--- src/rtl/mem_stage_lsu.sv ---
// MIPS memory stage: load/store unit on a request/grant/response bus, with lane decode,
// load extension, alignment and timeout exceptions, and the M->W pipeline register.
module mem_stage_lsu #(
  parameter int DATA_W  = 32,
  parameter int ADDR_W  = 32,
  parameter int TIMEOUT = 16
) (
  input  logic                  clk,
  input  logic                  reset,
  input  logic                  M_valid,
  input  logic [31:0]           M_PC,
  input  logic [31:0]           M_Ins,
  input  logic [3:0]            M_memop,
  input  logic [DATA_W-1:0]     M_ALU_Y,
  input  logic [DATA_W-1:0]     M_rt_fw,
  input  logic [4:0]            M_GRF_WA,
  output logic [DATA_W-1:0]     M_GRF_WD,
  output logic                  M_fwd_valid,
  output logic                  M_stall,
  output logic                  dm_req,
  output logic                  dm_we,
  output logic [ADDR_W-1:0]     dm_addr,
  output logic [DATA_W/8-1:0]   dm_be,
  output logic [DATA_W-1:0]     dm_wdata,
  input  logic                  dm_gnt,
  input  logic                  dm_rvalid,
  input  logic [DATA_W-1:0]     dm_rdata,
  output logic                  W_valid,
  output logic [31:0]           W_PC,
  output logic [31:0]           W_Ins,
  output logic [4:0]            W_GRF_WA,
  output logic [DATA_W-1:0]     W_ALU_Y,
  output logic [DATA_W-1:0]     W_DM_RD,
  output logic                  W_exc,
  output logic [4:0]            W_excode
);

  localparam int LANES = DATA_W / 8;
  localparam int OFF_W = $clog2(LANES);
  localparam int CNT_W = $clog2(TIMEOUT + 1);

  localparam logic [4:0] EXC_ADEL = 5'd4;
  localparam logic [4:0] EXC_ADES = 5'd5;
  localparam logic [4:0] EXC_DBE  = 5'd7;

  typedef enum logic [1:0] {S_IDLE, S_REQ, S_RESP} state_e;

  typedef struct packed {
    logic              valid;
    logic [31:0]       pc;
    logic [31:0]       ins;
    logic [4:0]        wa;
    logic [DATA_W-1:0] alu_y;
    logic [DATA_W-1:0] dm_rd;
    logic              exc;
    logic [4:0]        excode;
  } w_reg_t;

  state_e           state_q, state_d;
  logic [CNT_W-1:0] cnt_q, cnt_d;
  w_reg_t           w_q, w_d;

  logic              is_load, is_store, is_signed;
  logic [1:0]        sz;
  logic              access, misaligned, aligned_access;
  logic [ADDR_W-1:0] addr;
  logic [OFF_W-1:0]  offset, size_mask;
  logic [7:0]        be_base;
  logic [DATA_W-1:0] shifted, keep_mask, load_data;
  logic              sign_bit;
  logic              done_ok, timeout, complete;

  // Opcode decode; 64-bit-only ops fall back to "no memory op" on a 32-bit datapath.
  // NOTE: every always_comb output gets a default first so no path can infer a latch.
  always_comb begin
    is_load   = 1'b0;
    is_store  = 1'b0;
    is_signed = 1'b0;
    sz        = 2'd0;
    case (M_memop)
      4'd1:  begin is_load = 1'b1; is_signed = 1'b1; sz = 2'd0; end
      4'd2:  begin is_load = 1'b1; sz = 2'd0; end
      4'd3:  begin is_load = 1'b1; is_signed = 1'b1; sz = 2'd1; end
      4'd4:  begin is_load = 1'b1; sz = 2'd1; end
      4'd5:  begin is_load = 1'b1; is_signed = 1'b1; sz = 2'd2; end
      4'd6:  if (DATA_W == 64) begin is_load = 1'b1; sz = 2'd2; end
      4'd7:  if (DATA_W == 64) begin is_load = 1'b1; sz = 2'd3; end
      4'd9:  begin is_store = 1'b1; sz = 2'd0; end
      4'd10: begin is_store = 1'b1; sz = 2'd1; end
      4'd11: begin is_store = 1'b1; sz = 2'd2; end
      4'd12: if (DATA_W == 64) begin is_store = 1'b1; sz = 2'd3; end
      default: ;
    endcase
  end

  assign addr           = M_ALU_Y[ADDR_W-1:0];
  assign offset         = addr[OFF_W-1:0];
  assign size_mask      = OFF_W'((4'd1 << sz) - 4'd1);
  assign access         = M_valid & (is_load | is_store);
  assign misaligned     = access & (|(offset & size_mask));
  assign aligned_access = access & ~misaligned;

  assign M_GRF_WD    = M_ALU_Y;
  assign M_fwd_valid = M_valid & (|M_GRF_WA) & ~is_load;

  // Loads fetch the whole lane group; stores enable only the addressed bytes.
  always_comb begin
    case (sz)
      2'd0:    be_base = 8'h01;
      2'd1:    be_base = 8'h03;
      2'd2:    be_base = 8'h0F;
      default: be_base = 8'hFF;
    endcase
    case (sz)
      2'd0:    dm_wdata = {LANES{M_rt_fw[7:0]}};
      2'd1:    dm_wdata = {(LANES/2){M_rt_fw[15:0]}};
      2'd2:    dm_wdata = {(LANES/4){M_rt_fw[31:0]}};
      default: dm_wdata = M_rt_fw;
    endcase
  end

  assign dm_we   = is_store;
  assign dm_be   = is_store ? (LANES'(be_base) << offset) : '1;
  assign dm_addr = {addr[ADDR_W-1:OFF_W], {OFF_W{1'b0}}};

  // Load alignment: shift the addressed lane down, keep `size` bytes, then extend.
  always_comb begin
    shifted = dm_rdata >> {offset, 3'b000};
    case (sz)
      2'd0:    begin keep_mask = DATA_W'(8'hFF);        sign_bit = shifted[7];  end
      2'd1:    begin keep_mask = DATA_W'(16'hFFFF);     sign_bit = shifted[15]; end
      2'd2:    begin keep_mask = DATA_W'(32'hFFFF_FFFF); sign_bit = shifted[31]; end
      default: begin keep_mask = '1;                     sign_bit = shifted[DATA_W-1]; end
    endcase
    load_data = shifted & keep_mask;
    if (is_signed && sign_bit) begin
      load_data = load_data | ~keep_mask;
    end
  end

  // Bus handshake FSM; timeout overrides everything except a genuine completion.
  always_comb begin
    state_d = state_q;
    dm_req  = 1'b0;
    done_ok = 1'b0;
    timeout = 1'b0;
    case (state_q)
      S_IDLE: begin
        if (aligned_access) begin
          dm_req = 1'b1;
          if (!dm_gnt)       state_d = S_REQ;
          else if (is_store) done_ok = 1'b1;
          else               state_d = S_RESP;
        end
      end
      S_REQ: begin
        dm_req = 1'b1;
        if (dm_gnt) begin
          if (is_store) begin
            done_ok = 1'b1;
            state_d = S_IDLE;
          end else begin
            state_d = S_RESP;
          end
        end
      end
      S_RESP: begin
        if (dm_rvalid) begin
          done_ok = 1'b1;
          state_d = S_IDLE;
        end
      end
      default: state_d = S_IDLE;
    endcase
    if (state_q != S_IDLE && !done_ok && cnt_q == CNT_W'(TIMEOUT - 1)) begin
      timeout = 1'b1;
      state_d = S_IDLE;
    end
    cnt_d = (state_d == S_IDLE) ? '0 : cnt_q + CNT_W'(1);
  end

  assign complete = done_ok | timeout;
  assign M_stall  = aligned_access & ~complete;

  // A stalled cycle hands W a bubble; otherwise W takes M plus any exception.
  always_comb begin
    w_d = '0;
    if (!M_stall) begin
      w_d.valid = M_valid;
      w_d.pc    = M_PC;
      w_d.ins   = M_Ins;
      w_d.alu_y = M_ALU_Y;
      if (misaligned) begin
        w_d.exc    = 1'b1;
        w_d.excode = is_load ? EXC_ADEL : EXC_ADES;
      end else if (timeout) begin
        w_d.exc    = 1'b1;
        w_d.excode = EXC_DBE;
      end
      w_d.wa = w_d.exc ? 5'd0 : M_GRF_WA;
      if (done_ok && is_load) begin
        w_d.dm_rd = load_data;
      end
    end
  end

  // NOTE: sequential state uses non-blocking assignments so every register samples pre-edge values.
  always_ff @(posedge clk or posedge reset) begin
    if (reset) begin
      state_q <= S_IDLE;
      cnt_q   <= '0;
      w_q     <= '0;
    end else begin
      state_q <= state_d;
      cnt_q   <= cnt_d;
      w_q     <= w_d;
    end
  end

  assign W_valid  = w_q.valid;
  assign W_PC     = w_q.pc;
  assign W_Ins    = w_q.ins;
  assign W_GRF_WA = w_q.wa;
  assign W_ALU_Y  = w_q.alu_y;
  assign W_DM_RD  = w_q.dm_rd;
  assign W_exc    = w_q.exc;
  assign W_excode = w_q.excode;

endmodule

--- config.mk ---
export PLATFORM = ihp-sg13g2
export DESIGN_NAME = mem_stage_lsu
export DESIGN_NICKNAME = d
export VERILOG_FILES = /design/src/rtl/mem_stage_lsu.sv
export SDC_FILE = /design/constraint.sdc
export NUM_CORES = 1
export LEC_CHECK = 0
export BUFFER_PORTS_ARGS = -buffer_cell sg13g2_buf_2
export CAP_MARGIN = 20
export CORE_MARGIN = 20
export CORE_UTILIZATION = 28
export DETAILED_ROUTE_END_ITERATION = 10
export GPL_TIMING_DRIVEN = 0
export PLACE_DENSITY = 0.66
export SLEW_MARGIN = 20
export SYNTH_ARGS = -nofsm -noshare
export SYNTH_HDL_FRONTEND = slang
export SYNTH_SLANG_ARGS = --single-unit
--- constraint.sdc ---
create_clock -name clk -period 3.7 [get_ports clk]
set_input_delay 0.185 -clock clk [delete_from_list [all_inputs] [get_ports clk]]
set_output_delay 0.185 -clock clk [all_outputs]
set_load 0.05 [all_outputs]
==> results of run 1 <==
[how the worst max path moves through the flow]
stage	cells past startpoint	endpoint	slack [ps]	startpoint
after CTS	10	M_stall	1540	cnt_q[1]$_DFF_PP0_
after global routing	10	M_stall	1390	cnt_q[1]$_DFF_PP0_
after floorplan	1	W_ALU_Y[0]$_DFF_PP0_	850	reset
after global placement	2	W_PC[15]$_DFF_PP0_	-120	reset
after detailed placement	12	W_Ins[12]$_DFF_PP0_	1620	M_memop[2]
final	10	M_stall	1630	cnt_q[2]$_DFF_PP0_
[sequential cells by signal, summed over array words and instances (netlist names)]
register / count
W_ALU_Y: 32
W_DM_RD: 32
W_Ins: 32
W_PC: 32
W_GRF_WA: 5
cnt_q: 5
W_excode: 3
state_q: 2
W_valid: 1
[per-stage QoR]
step / hold WS (ps) / setup TNS, ps / cells
after floorplan: 244 / 0 / 608
after global placement: 296 / -11950 / 1018
after detailed placement: 306 / 0 / 1067
after CTS: 1.61 / 0 / 1230
after global routing: 4.46 / 0 / 1230
final: 7.28 / 0 / 1230
[power by group through the flow]
stage	clock (mW)	sequential, mW	combinational (mW)
after global routing	1.96	2.22	0.835
after detailed placement	0	2.23	0.719
after global placement	0	2.25	0.699
final	1.87	2.22	0.794
after CTS	1.88	2.22	0.788
after floorplan	0	2.40	0.295
[critical path, cell delays in order (launching register included)]
cell	delay, ps
sg13g2_dfrbpq_1	210
sg13g2_nand4_1	180
sg13g2_or2_1	140
sg13g2_buf_1	100
sg13g2_a21o_1	130
sg13g2_nand4_1	50
sg13g2_buf_4	140
sg13g2_buf_8	90
sg13g2_buf_1	220
sg13g2_inv_1	90
sg13g2_buf_2	160
[routing by layer]
| metal | vias to the layer above | share of wire | track usage |
|---|---|---|---|
| Metal1 | 3266 | - | - |
| Metal2 | 3112 | 0.51 | 0.223 |
| Metal3 | 192 | 0.45 | 0.139 |
| Metal4 | 2 | 0.039 | 0.00624 |
| Metal5 | - | 0.000071 | 0 |
[cell families after synthesis]
group	count (synthesis)	share of synthesized area
multiplexers	43	0.0674
other	1	0.000625
flip-flops	144	0.608
XOR/XNOR	4	0.00500
buffers and inverters	128	0.0872
AND/OR/NAND/NOR	213	0.166
AO/OA/AOI/OAI	72	0.0662
[area by class of cell]
cell class                 instances  area [µm²]
buffer                           113         931
clock buffer                      49        1500
clock inverter                    16        87.1
fill                            2300       21800
inverter                          15        81.6
multi-input combinational        332        3530
sequential                       144        7050
tie                                4        29.0
timing repair buffer             557        5680
[layout by cell type, fill, tap and decap left out, drive strengths merged]
cell | synthesis | layout
buf | 113 | 621
nand2 | 16 | 16
mux2 | 43 | 43
or4 | 1 | 1
or2 | 3 | 3
nand3b | 3 | 3
dfrbpq | 144 | 144
and4 | 1 | 1
a21o | 22 | 22
dlygate4sd3 | 0 | 98
a21oi | 11 | 11
nand2b | 10 | 10
nand4 | 5 | 5
a221oi | 1 | 1
and3 | 1 | 1
nor3 | 17 | 17
tielo | 1 | 4
nor4 | 2 | 2
xnor2 | 3 | 3
nand3 | 5 | 5
and2 | 106 | 106
o21ai | 21 | 21
or3 | 2 | 2
a22oi | 17 | 17
nor2b | 10 | 10
xor2 | 1 | 1
nor2 | 31 | 31
inv | 15 | 31
==> Implementation_results.wiki, run 1 <==
{| class="wikitable"
! Metric !! Value
|-
| Outcome || complete, but fails checks
|-
| Violations in the final reports || fanout limit
|-
| Total vias in the final route || 6572
|-
| Synth top area cells || sg13g2_dfrbpq_1 61%, sg13g2_and2_1 8.3%, sg13g2_mux2_1 6.6%
|-
| Sum of Metal4 wire segment lengths after detailed routing || 1.66 mm
|-
| # H-tree levels || 5
|-
| Initial core utilization || 0.285
|-
| Proportion of netlist area held by the largest area contributor || 0.608
|-
| Class of the most critical setup path || reg2out
|-
| Via count of the first global-routing pass || 6655
|-
| Setup slack at placement || 1620 ps
|-
| Count of maximum capacitance violations || 0
|-
| Ys flop type || sg13g2_dfrbpq_1
|-
| Critical path capture point type || output port
|-
| Total grt overflow || 0
|-
| Final number of hold-violating endpoints || 0
|-
| Port bufs || 410
|-
| Cell with the most instances after synthesis || sg13g2_dfrbpq_1
|-
| Sum of routed wire segments on Metal2 || 21.6 mm
|-
| Final Worst Setup Slack || 1630 ps
|-
| Fraction of power consumed by the clock network || 0.383
|-
| Top post-synthesis cells by count || 144 x sg13g2_dfrbpq_1, 106 x sg13g2_and2_1, 95 x sg13g2_buf_1
|-
| Top-level I/O count || between 400 and 500
|-
| Horiz. Die Dim || between 200 and 250 µm
|-
| Internal power of the cells || around 3.8 mW
|-
| Slew margin rel. || 0.816
|-
| Setup repair after global routing missed its margin || no
|-
| Design Power || between 4 and 5 mW
|-
| Post-CTS Hold Buffers || 98
|-
| GR Util All Layers || 0.0897
|-
| Number of nets in the layout || 1390
|-
| Setup bufs post-CTS || 0
|-
| Worst-path maximum fanout || 8
|-
| R2R depth || 11
|-
| Share of the yosys chip area belonging to registers || 0.608
|-
| Master cell of the clock root buffer || sg13g2_buf_8
|-
| Die area || 59300 µm²
|-
| Post-route standard cell area excluding fillers || approximately 19000 µm²
|-
| Combinational cell fraction of total power || 0.163
|-
| Last weighted congestion value of the routability-driven placer || between 0.6 and 0.7
|-
| Layout cell share with drive strength beyond 1 || 0.391
|-
| Minimum period implied by the final worst setup slack || 2070 ps
|-
| Ratio of final minimum period to clock period || 0.560
|-
| Remaining design rule violation count || 0
|-
| Leakage power of the design || roughly 1500 nW
|-
| Number of cells on the worst hold path || 2
|-
| Number of setup violations in the final report || 0
|-
| Actual transition at the worst max-transition pin || 461 ps
|-
| Pins over their fanout limit || 1
|-
| Most area-hungry cell type in the Yosys netlist || sg13g2_dfrbpq_1
|-
| Wire length on Metal3 || 18.9 mm
|-
| Launch instance of the worst register-to-register path || cnt_q[2]$_DFF_PP0_
|-
| Switching Share || 0.224
|-
| Hold EP || W_ALU_Y[18]$_DFF_PP0_
|-
| Clk Latency, worst-skew pair || 370 ps
|-
| Final core utilization || 0.464
|-
| Req. time, crit path || around 3500 ps
|-
| Critical path launch point type || flop
|-
| Distinct cell type count of the synthesized netlist || 32
|-
| Wire per inst || 34.3 µm
|-
| Height of the die || between 200 and 250 µm
|-
| Site row count || 53
|-
| Maximum operating frequency || 482 MHz
|-
| Net load switching power || roughly 1.1 mW
|-
| Post-synthesis sequential element count || 144
|-
| Synthesized instance count || between 600 and 700
|-
| CTS buffer count || 49
|-
| Clock transition at the registers of the reported paths || roughly 30 ps
|-
| Arrival time of data at the critical path endpoint || 1890 ps
|-
| Post-detailed-placement cell area || around 16000 µm²
|-
| Mapped Avg Cell Area || 19.2 µm²
|-
| Antenna violation net count after detailed routing || 0
|-
| TritonCTS clock tree || done
|-
| Layout Area Growth over Synthesis || 62.8%
|-
| Clk buf depth || 3
|-
| DP HPWL || about 32 mm
|-
| Sequential share of power || 0.455
|-
| Netlist area before placement || 11600 µm²
|-
| Hold crit path type || in2reg
|-
| Maximum vdd drop || just under 3000 µV
|-
| Iteration count of the initial detailed-routing pass || 5
|-
| Routed WL || 42.2 mm
|-
| Initial antenna violation count || 0
|-
| Hold Startpoint || M_ALU_Y[18]
|-
| Antenna diode count || 0
|-
| Inserted tap cell count || 0
|-
| Final-report max-slew violation count || 0
|-
| Via density || 5.34
|-
| Pwr per Cell Area || roughly 260 nW/µm²
|-
| Warnings, synthesis || 1
|-
| Floorplan core area || 40700 µm²
|-
| DRT iter0 DRCs || 400
|-
| Setup slack of the most critical reg-to-reg path || 1880 ps
|-
| Worst clock skew || 15.3 ps
|-
| Global-route wire length before repair || 57.5 mm
|-
| Capturing point of the worst reg2reg path || W_Ins[17]$_DFF_PP0_
|-
| CTS sink count || 144
|-
| Post-cts repair resize count || 0
|-
| Maximum number of pins on one net before global-route repair || 17
|}
No activity file was read; power rests on OpenSTA's default activity.
==> run 2, diff against run 1 <==
--- a/config.mk
+++ b/config.mk
@@ -11,7 +11,7 @@
 export CORE_UTILIZATION = 28
 export DETAILED_ROUTE_END_ITERATION = 10
 export GPL_TIMING_DRIVEN = 0
-export PLACE_DENSITY = 0.66
+export PLACE_DENSITY = 0.68
 export SLEW_MARGIN = 20
 export SYNTH_ARGS = -nofsm -noshare
 export SYNTH_HDL_FRONTEND = slang
==> constraint.sdc (replaced) <==
create_clock -name clk -period 1.8 [get_ports clk]
set_input_delay 0.09 -clock clk [delete_from_list [all_inputs] [get_ports clk]]
set_output_delay 0.09 -clock clk [all_outputs]
set_load 0.05 [all_outputs]
==> Implementation_results.wiki, run 2 (same netlist as run 1, synthesis figures left out) <==
{| class="wikitable"
! Metric !! Value
|-
| Outcome || complete, but fails checks
|-
| Violations in the final reports || fanout limit
|-
| Number of setup violations in the final report || 0
|-
| Maximum vdd drop || about 7700 µV
|-
| Top-level I/O count || 418
|-
| Final number of hold-violating endpoints || 0
|-
| DRT iter0 DRCs || 378
|-
| Critical path, cell by cell || buf_2 -> buf_1 -> buf_1 -> nor2b_1 -> o21ai_1 -> and2_1 -> buf_1 -> buf_1 -> buf_1 -> a22oi_1 -> o21ai_1 -> buf_2
|-
| Fill cells || about 2300
|-
| Slew margin rel. || 0.807
|-
| Leakage power of the design || 1540 nW
|-
| Sequential share of power || 0.451
|-
| Iteration count of the initial detailed-routing pass || 5
|-
| Internal power of the cells || 7.81 mW
|-
| Pins over their fanout limit || 1
|-
| Maximum number of pins on one net before global-route repair || 17
|-
| Switching Share || 0.229
|-
| Clk Latency, worst-skew pair || roughly 370 ps
|-
| Count of maximum capacitance violations || 0
|-
| Arrival time of data at the critical path endpoint || 1550 ps
|-
| TritonCTS clock tree || done
|-
| Critical path launch point type || input pin
|-
| Global-route wire length before repair || between 50 and 60 mm
|-
| Metal2 track demand over resource || 0.231
|-
| Setup slack of the most critical reg-to-reg path || 210 ps
|-
| Last weighted congestion value of the routability-driven placer || 0.621
|-
| Worst-path maximum fanout || 8
|-
| Maximum operating frequency || 609 MHz
|-
| Clk buf depth || 3
|-
| Highest cell delay on the worst timing path || roughly 230 ps
|-
| Initial core utilization || 0.285
|-
| Final core utilization || 0.470
|-
| CP delay by family, top || buffers and inverters
|-
| Number of nets in the layout || ~1400
|-
| Most prevalent standard cell on the critical path || sg13g2_buf_1
|-
| Worst clock skew || around 16 ps
|-
| Most common library cell in the layout ignoring fill and taps || sg13g2_buf_2
|-
| Via count of the first global-routing pass || 6792
|-
| Cell at the slowest stage of the critical path || sg13g2_buf_1
|-
| Req. time, crit path || 1710 ps
|-
| Wire per inst || about 35 µm
|-
| Hold crit path type || in2reg
|-
| Final-report max-slew violation count || 0
|-
| Master cell of the clock root buffer || sg13g2_buf_8
|-
| Port bufs || 410
|-
| Actual transition at the worst max-transition pin || 484 ps
|-
| Horiz. Die Dim || 244 µm
|-
| Critical path capture point type || output port
|-
| Pwr per Cell Area || 530 nW/µm²
|-
| Total grt overflow || 0
|-
| Via density || 5.37
|-
| Layout Area Growth over Synthesis || 64.6%
|-
| Net load switching power || 2.31 mW
|-
| Wire length on Metal3 || 19.3 mm
|-
| Ratio of final minimum period to clock period || 0.912
|-
| CTS sink count || 144
|-
| Height of the die || 244 µm
|-
| GR Util All Layers || 0.0920
|-
| Global Route Metal4 Usage || 0.00535
|-
| Combinational cell fraction of total power || 0.163
|-
| Initial antenna violation count || 0
|-
| Minimum period implied by the final worst setup slack || between 1500 and 2000 ps
|-
| Die area || 59300 µm²
|-
| Final total negative setup slack || 0 ps
|-
| Antenna violation net count after detailed routing || 0
|-
| Floorplan core area || 40700 µm²
|-
| GRT busiest layer || Metal2
|-
| CTS buffer count || 49
|-
| Final-layout worst hold slack || 19.5 ps
|-
| Site row count || 53
|-
| Sum of routed wire segments on Metal2 || ~23 mm
|-
| Sum of Metal4 wire segment lengths after detailed routing || ~1.5 mm
|-
| Total vias in the final route || ~6700
|-
| Clock transition at the registers of the reported paths || 30 ps
|-
| Commonest non-fill, non-tap cells in the layout || 422 x sg13g2_buf_2, 143 x sg13g2_dfrbpq_1, 142 x sg13g2_buf_1
|-
| Number of buffers and inverters on the critical path || 7
|-
| Antenna diode count || 0
|-
| Routed WL || approximately 43 mm
|-
| Layout cell share with drive strength beyond 1 || 0.391
|-
| DP HPWL || 32.1 mm
|-
| Metal3 track utilization from global routing || 0.142
|-
| Remaining design rule violation count || 0
|-
| Inserted tap cell count || 0
|-
| Setup repair after global routing missed its margin || no
|-
| Design Power || roughly 10 mW
|-
| Class of the most critical setup path || in2out
|-
| Fraction of power consumed by the clock network || 0.386
|-
| # H-tree levels || 5
|}
==> run 2: cell types whose count changed in the layout (fill, tap and decap cells not counted) <==
cell,before,now
sg13g2_dlygate4sd3_1,98,109
sg13g2_buf_1,144,142
sg13g2_buf_4,1,2
sg13g2_buf_8,38,39
sg13g2_dfrbpq_1,144,143
sg13g2_dfrbpq_2,0,1
sg13g2_inv_1,31,30
sg13g2_inv_2,0,1
==> run 2: worst register-to-register path, stage by stage (launching register included) <==
cell	delay (ps)
sg13g2_dfrbpq_1	200
sg13g2_nand4_1	150
sg13g2_or2_1	190
sg13g2_a21o_1	140
sg13g2_nand4_1	60
sg13g2_buf_4	110
sg13g2_buf_2	140
sg13g2_buf_2	120
sg13g2_buf_1	190
sg13g2_and2_1	170
==> run 2: per-stage QoR <==
step,instance area [µm²],setup slack (ps),std cells
floorplan,11600,248,608
global placement,15300,-314,1018
detailed placement,15700,-256,1067
CTS,19100,66.8,1243
global route,19100,4.61,1241
finish,19100,159,1241
==> run 2: path summary, 6_finish.rpt <==
kind | from | endpoint | depth (start not counted)
hold / removal | dm_rdata[5] | W_DM_RD[5]$_DFF_PP0_ | 4
hold reg to reg | cnt_q[0]$_DFF_PP0_ | cnt_q[0]$_DFF_PP0_ | 1
setup reg to reg | cnt_q[2]$_DFF_PP0_ | W_ALU_Y[21]$_DFF_PP0_ | 9
setup / recovery | M_memop[2] | dm_wdata[29] | 12
min in group asynchronous | reset | W_PC[27]$_DFF_PP0_ | 3
max in group asynchronous | reset | W_DM_RD[14]$_DFF_PP0_ | 7
==> run 2: per-layer routing <==
layer / up-vias / part of all wire
Metal2: 3212 / 0.52
Metal4: 2 / 0.033
Metal3: 171 / 0.45
Metal5: - / 0.00028
Metal1: 3283 / -
==> run 2: final cells by class <==
type	count	area (µm²)	share of cell area
Buffer	111	916	0.0480
Inverter	15	83.5	0.00437
Multi-Input combinational cell	332	3530	0.185
Timing Repair Buffer	570	5890	0.309
Clock inverter	16	87.1	0.00456
Tie cell	4	29.0	0.00152
Clock buffer	49	1500	0.0787
Sequential cell	144	7060	0.369
==> run 2: what timing repair did <==
item                                    CTS  global route
endpoints found under the setup margin   25            29
resized for setup                         4             2
cloned                                    0             0
setup buffers                             2             0
hold buffers                            109             0
hold endpoints to repair                110             0
pin swaps                                 0             1
==> run 2: power groups by stage <==
stage / Clock [mW] / Combinational, mW / Sequential [mW]
2_1_floorplan: 0 / 0.605 / 4.91
3_3_place_gp: 0 / 1.44 / 4.60
3_5_place_dp: 0 / 1.48 / 4.59
4_1_cts: 3.91 / 1.64 / 4.56
5_1_grt: 4.10 / 1.74 / 4.58
6_report: 3.90 / 1.65 / 4.57
==> run 3, diff against run 2 <==
--- a/config.mk
+++ b/config.mk
@@ -9,6 +9,7 @@
 export CAP_MARGIN = 20
 export CORE_MARGIN = 20
 export CORE_UTILIZATION = 28
+export CTS_BUF_LIST = sg13g2_buf_4 sg13g2_buf_8
 export DETAILED_ROUTE_END_ITERATION = 10
 export GPL_TIMING_DRIVEN = 0
 export PLACE_DENSITY = 0.68
==> Implementation_results.wiki, run 3 (same netlist as run 1, synthesis figures left out) <==
{| class="wikitable"
! Metric !! Value
|-
| Outcome || complete, but fails checks
|-
| Violations in the final reports || fanout limit
|-
| Req. time, crit path || ~1700 ps
|-
| Horiz. Die Dim || 244 µm
|-
| Count of maximum capacitance violations || 0
|-
| Worst clock skew || 10.4 ps
|-
| Critical path capture point type || output port
|-
| Clk Latency, worst-skew pair || roughly 300 ps
|-
| Maximum number of pins on one net before global-route repair || 17
|-
| Setup repair after global routing missed its margin || no
|-
| Worst-path maximum fanout || 8
|-
| Maximum operating frequency || 614 MHz
|-
| Final standard cell count with taps included and fillers excluded || approximately 1200
|-
| Clk buf depth || 3
|-
| Final total negative setup slack || 0 ps
|-
| Total vias in the final route || about 6600
|-
| Die area || 59300 µm²
|-
| Site row count || 53
|-
| Final-layout worst hold slack || 85.8 ps
|-
| Port bufs || about 400
|-
| Final core utilization || 0.461
|-
| Iteration count of the initial detailed-routing pass || 5
|-
| DP HPWL || 32.1 mm
|-
| Maximum vdd drop || 4960 µV
|-
| Initial core utilization || 0.285
|-
| Total grt overflow || 0
|-
| CTS buffer count || 49
|-
| Clock transition at the registers of the reported paths || around 30 ps
|-
| Wire per inst || 34.4 µm
|-
| Setup slack at placement || -256 ps
|-
| Pwr per Cell Area || between 400 and 500 nW/µm²
|-
| Most common library cell in the layout ignoring fill and taps || sg13g2_buf_2
|-
| Layout cell share with drive strength beyond 1 || 0.390
|-
| Ratio of final minimum period to clock period || 0.904
|-
| Number of setup violations in the final report || 0
|-
| GR Util All Layers || 0.0905
|-
| Layout Area Growth over Synthesis || 61.7%
|-
| DRT iter0 DRCs || 327
|-
| CTS sink count || 144
|-
| Routed WL || 42.7 mm
|-
| Master cell of the clock root buffer || sg13g2_buf_8
|-
| Slew margin rel. || 0.810
|-
| Class of the most critical setup path || in2out
|-
| Initial antenna violation count || 0
|-
| Final Worst Setup Slack || 173 ps
|-
| Actual transition at the worst max-transition pin || roughly 480 ps
|-
| Leakage power of the design || 1540 nW
|-
| Global-route wire length before repair || 58.2 mm
|-
| Antenna violation net count after detailed routing || 0
|-
| Number of placed instances with taps included || 1067
|-
| Number of nets in the layout || 1403
|-
| Floorplan core area || ~41000 µm²
|-
| Critical path launch point type || input pin
|-
| Commonest non-fill, non-tap cells in the layout || 422 x sg13g2_buf_2, 144 x sg13g2_buf_1, 143 x sg13g2_dfrbpq_1
|-
| # H-tree levels || 5
|-
| Antenna diode count || 0
|-
| TritonCTS clock tree || done
|-
| Remaining design rule violation count || 0
|-
| Last weighted congestion value of the routability-driven placer || 0.621
|-
| Hold crit path type || in2reg
|-
| Height of the die || 244 µm
|-
| Minimum period implied by the final worst setup slack || 1630 ps
|-
| Via count of the first global-routing pass || 6743
|-
| Pins over their fanout limit || 1
|-
| Inserted tap cell count || 0
|-
| Via density || 5.32
|-
| Top-level I/O count || 418
|-
| Final-report max-slew violation count || 0
|-
| Final number of hold-violating endpoints || 0
|-
| Arrival time of data at the critical path endpoint || 1540 ps
|}
==> run 3: worst paths after layout <==
check	from	endpoint	slack, ps	cells after the start
setup reg to reg	cnt_q[2]$_DFF_PP0_	W_ALU_Y[24]$_DFF_PP0_	190	10
min in group asynchronous	reset	W_PC[27]$_DFF_PP0_	140	3
hold / removal	dm_rdata[5]	W_DM_RD[5]$_DFF_PP0_	90	4
hold reg to reg	cnt_q[0]$_DFF_PP0_	cnt_q[0]$_DFF_PP0_	280	1
setup / recovery	M_memop[1]	dm_wdata[29]	170	12
max in group asynchronous	reset	W_DM_RD[14]$_DFF_PP0_	570	7
==> run 3: report_power, final <==
| group | total, mW | internal, mW | switching [mW] |
|---|---|---|---|
| logic | 1.65 | 0.625 | 1.03 |
| clock network | 3.12 | 2.02 | 1.11 |
| registers | 4.56 | 4.52 | 0.0423 |
| total | 9.34 | 7.16 | 2.17 |
==> run 3: what timing repair did <==
item | 4_1_cts | 5_1_grt
hold endpoints to repair | 110 | 0
resized for setup | 2 | 4
setup buffers | 2 | 0
hold buffers | 109 | 0
endpoints found under the setup margin | 25 | 18
pin swaps | 0 | 1
==> run 3: per-layer routing <==
metal | wire length (µm) | GRT usage
Metal4 | 1160 | 0.00342
Metal2 | 22300 | 0.227
Metal3 | 19200 | 0.141
Metal5 | 0 | 0
==> run 3: metrics by stage <==
stage          area (µm²)  total power, mW
3_5_place_dp        15700             6.07
4_1_cts             18700             9.33
3_3_place_gp        15300             6.04
6_report            18800             9.34
2_1_floorplan       11600             5.52
5_1_grt             18800             9.63
==> run 3: cell type report <==
cell class                 instances  area [µm²]
timing repair buffer             570        5890
inverter                          15        83.5
sequential                       144        7060
fill                            2337       21900
clock inverter                    16        87.1
tie                                4        29.0
buffer                           113         931
clock buffer                      49        1160
multi-input combinational        332        3530
==> run 3: worst max-delay path, cell delays in order <==
cell,delay (ps)
sg13g2_buf_2,70
sg13g2_buf_1,80
sg13g2_buf_1,150
sg13g2_nor2b_1,110
sg13g2_o21ai_1,60
sg13g2_and2_1,110
sg13g2_buf_1,120
sg13g2_buf_1,140
sg13g2_buf_1,230
sg13g2_a22oi_1,120
sg13g2_o21ai_1,60
sg13g2_buf_2,180
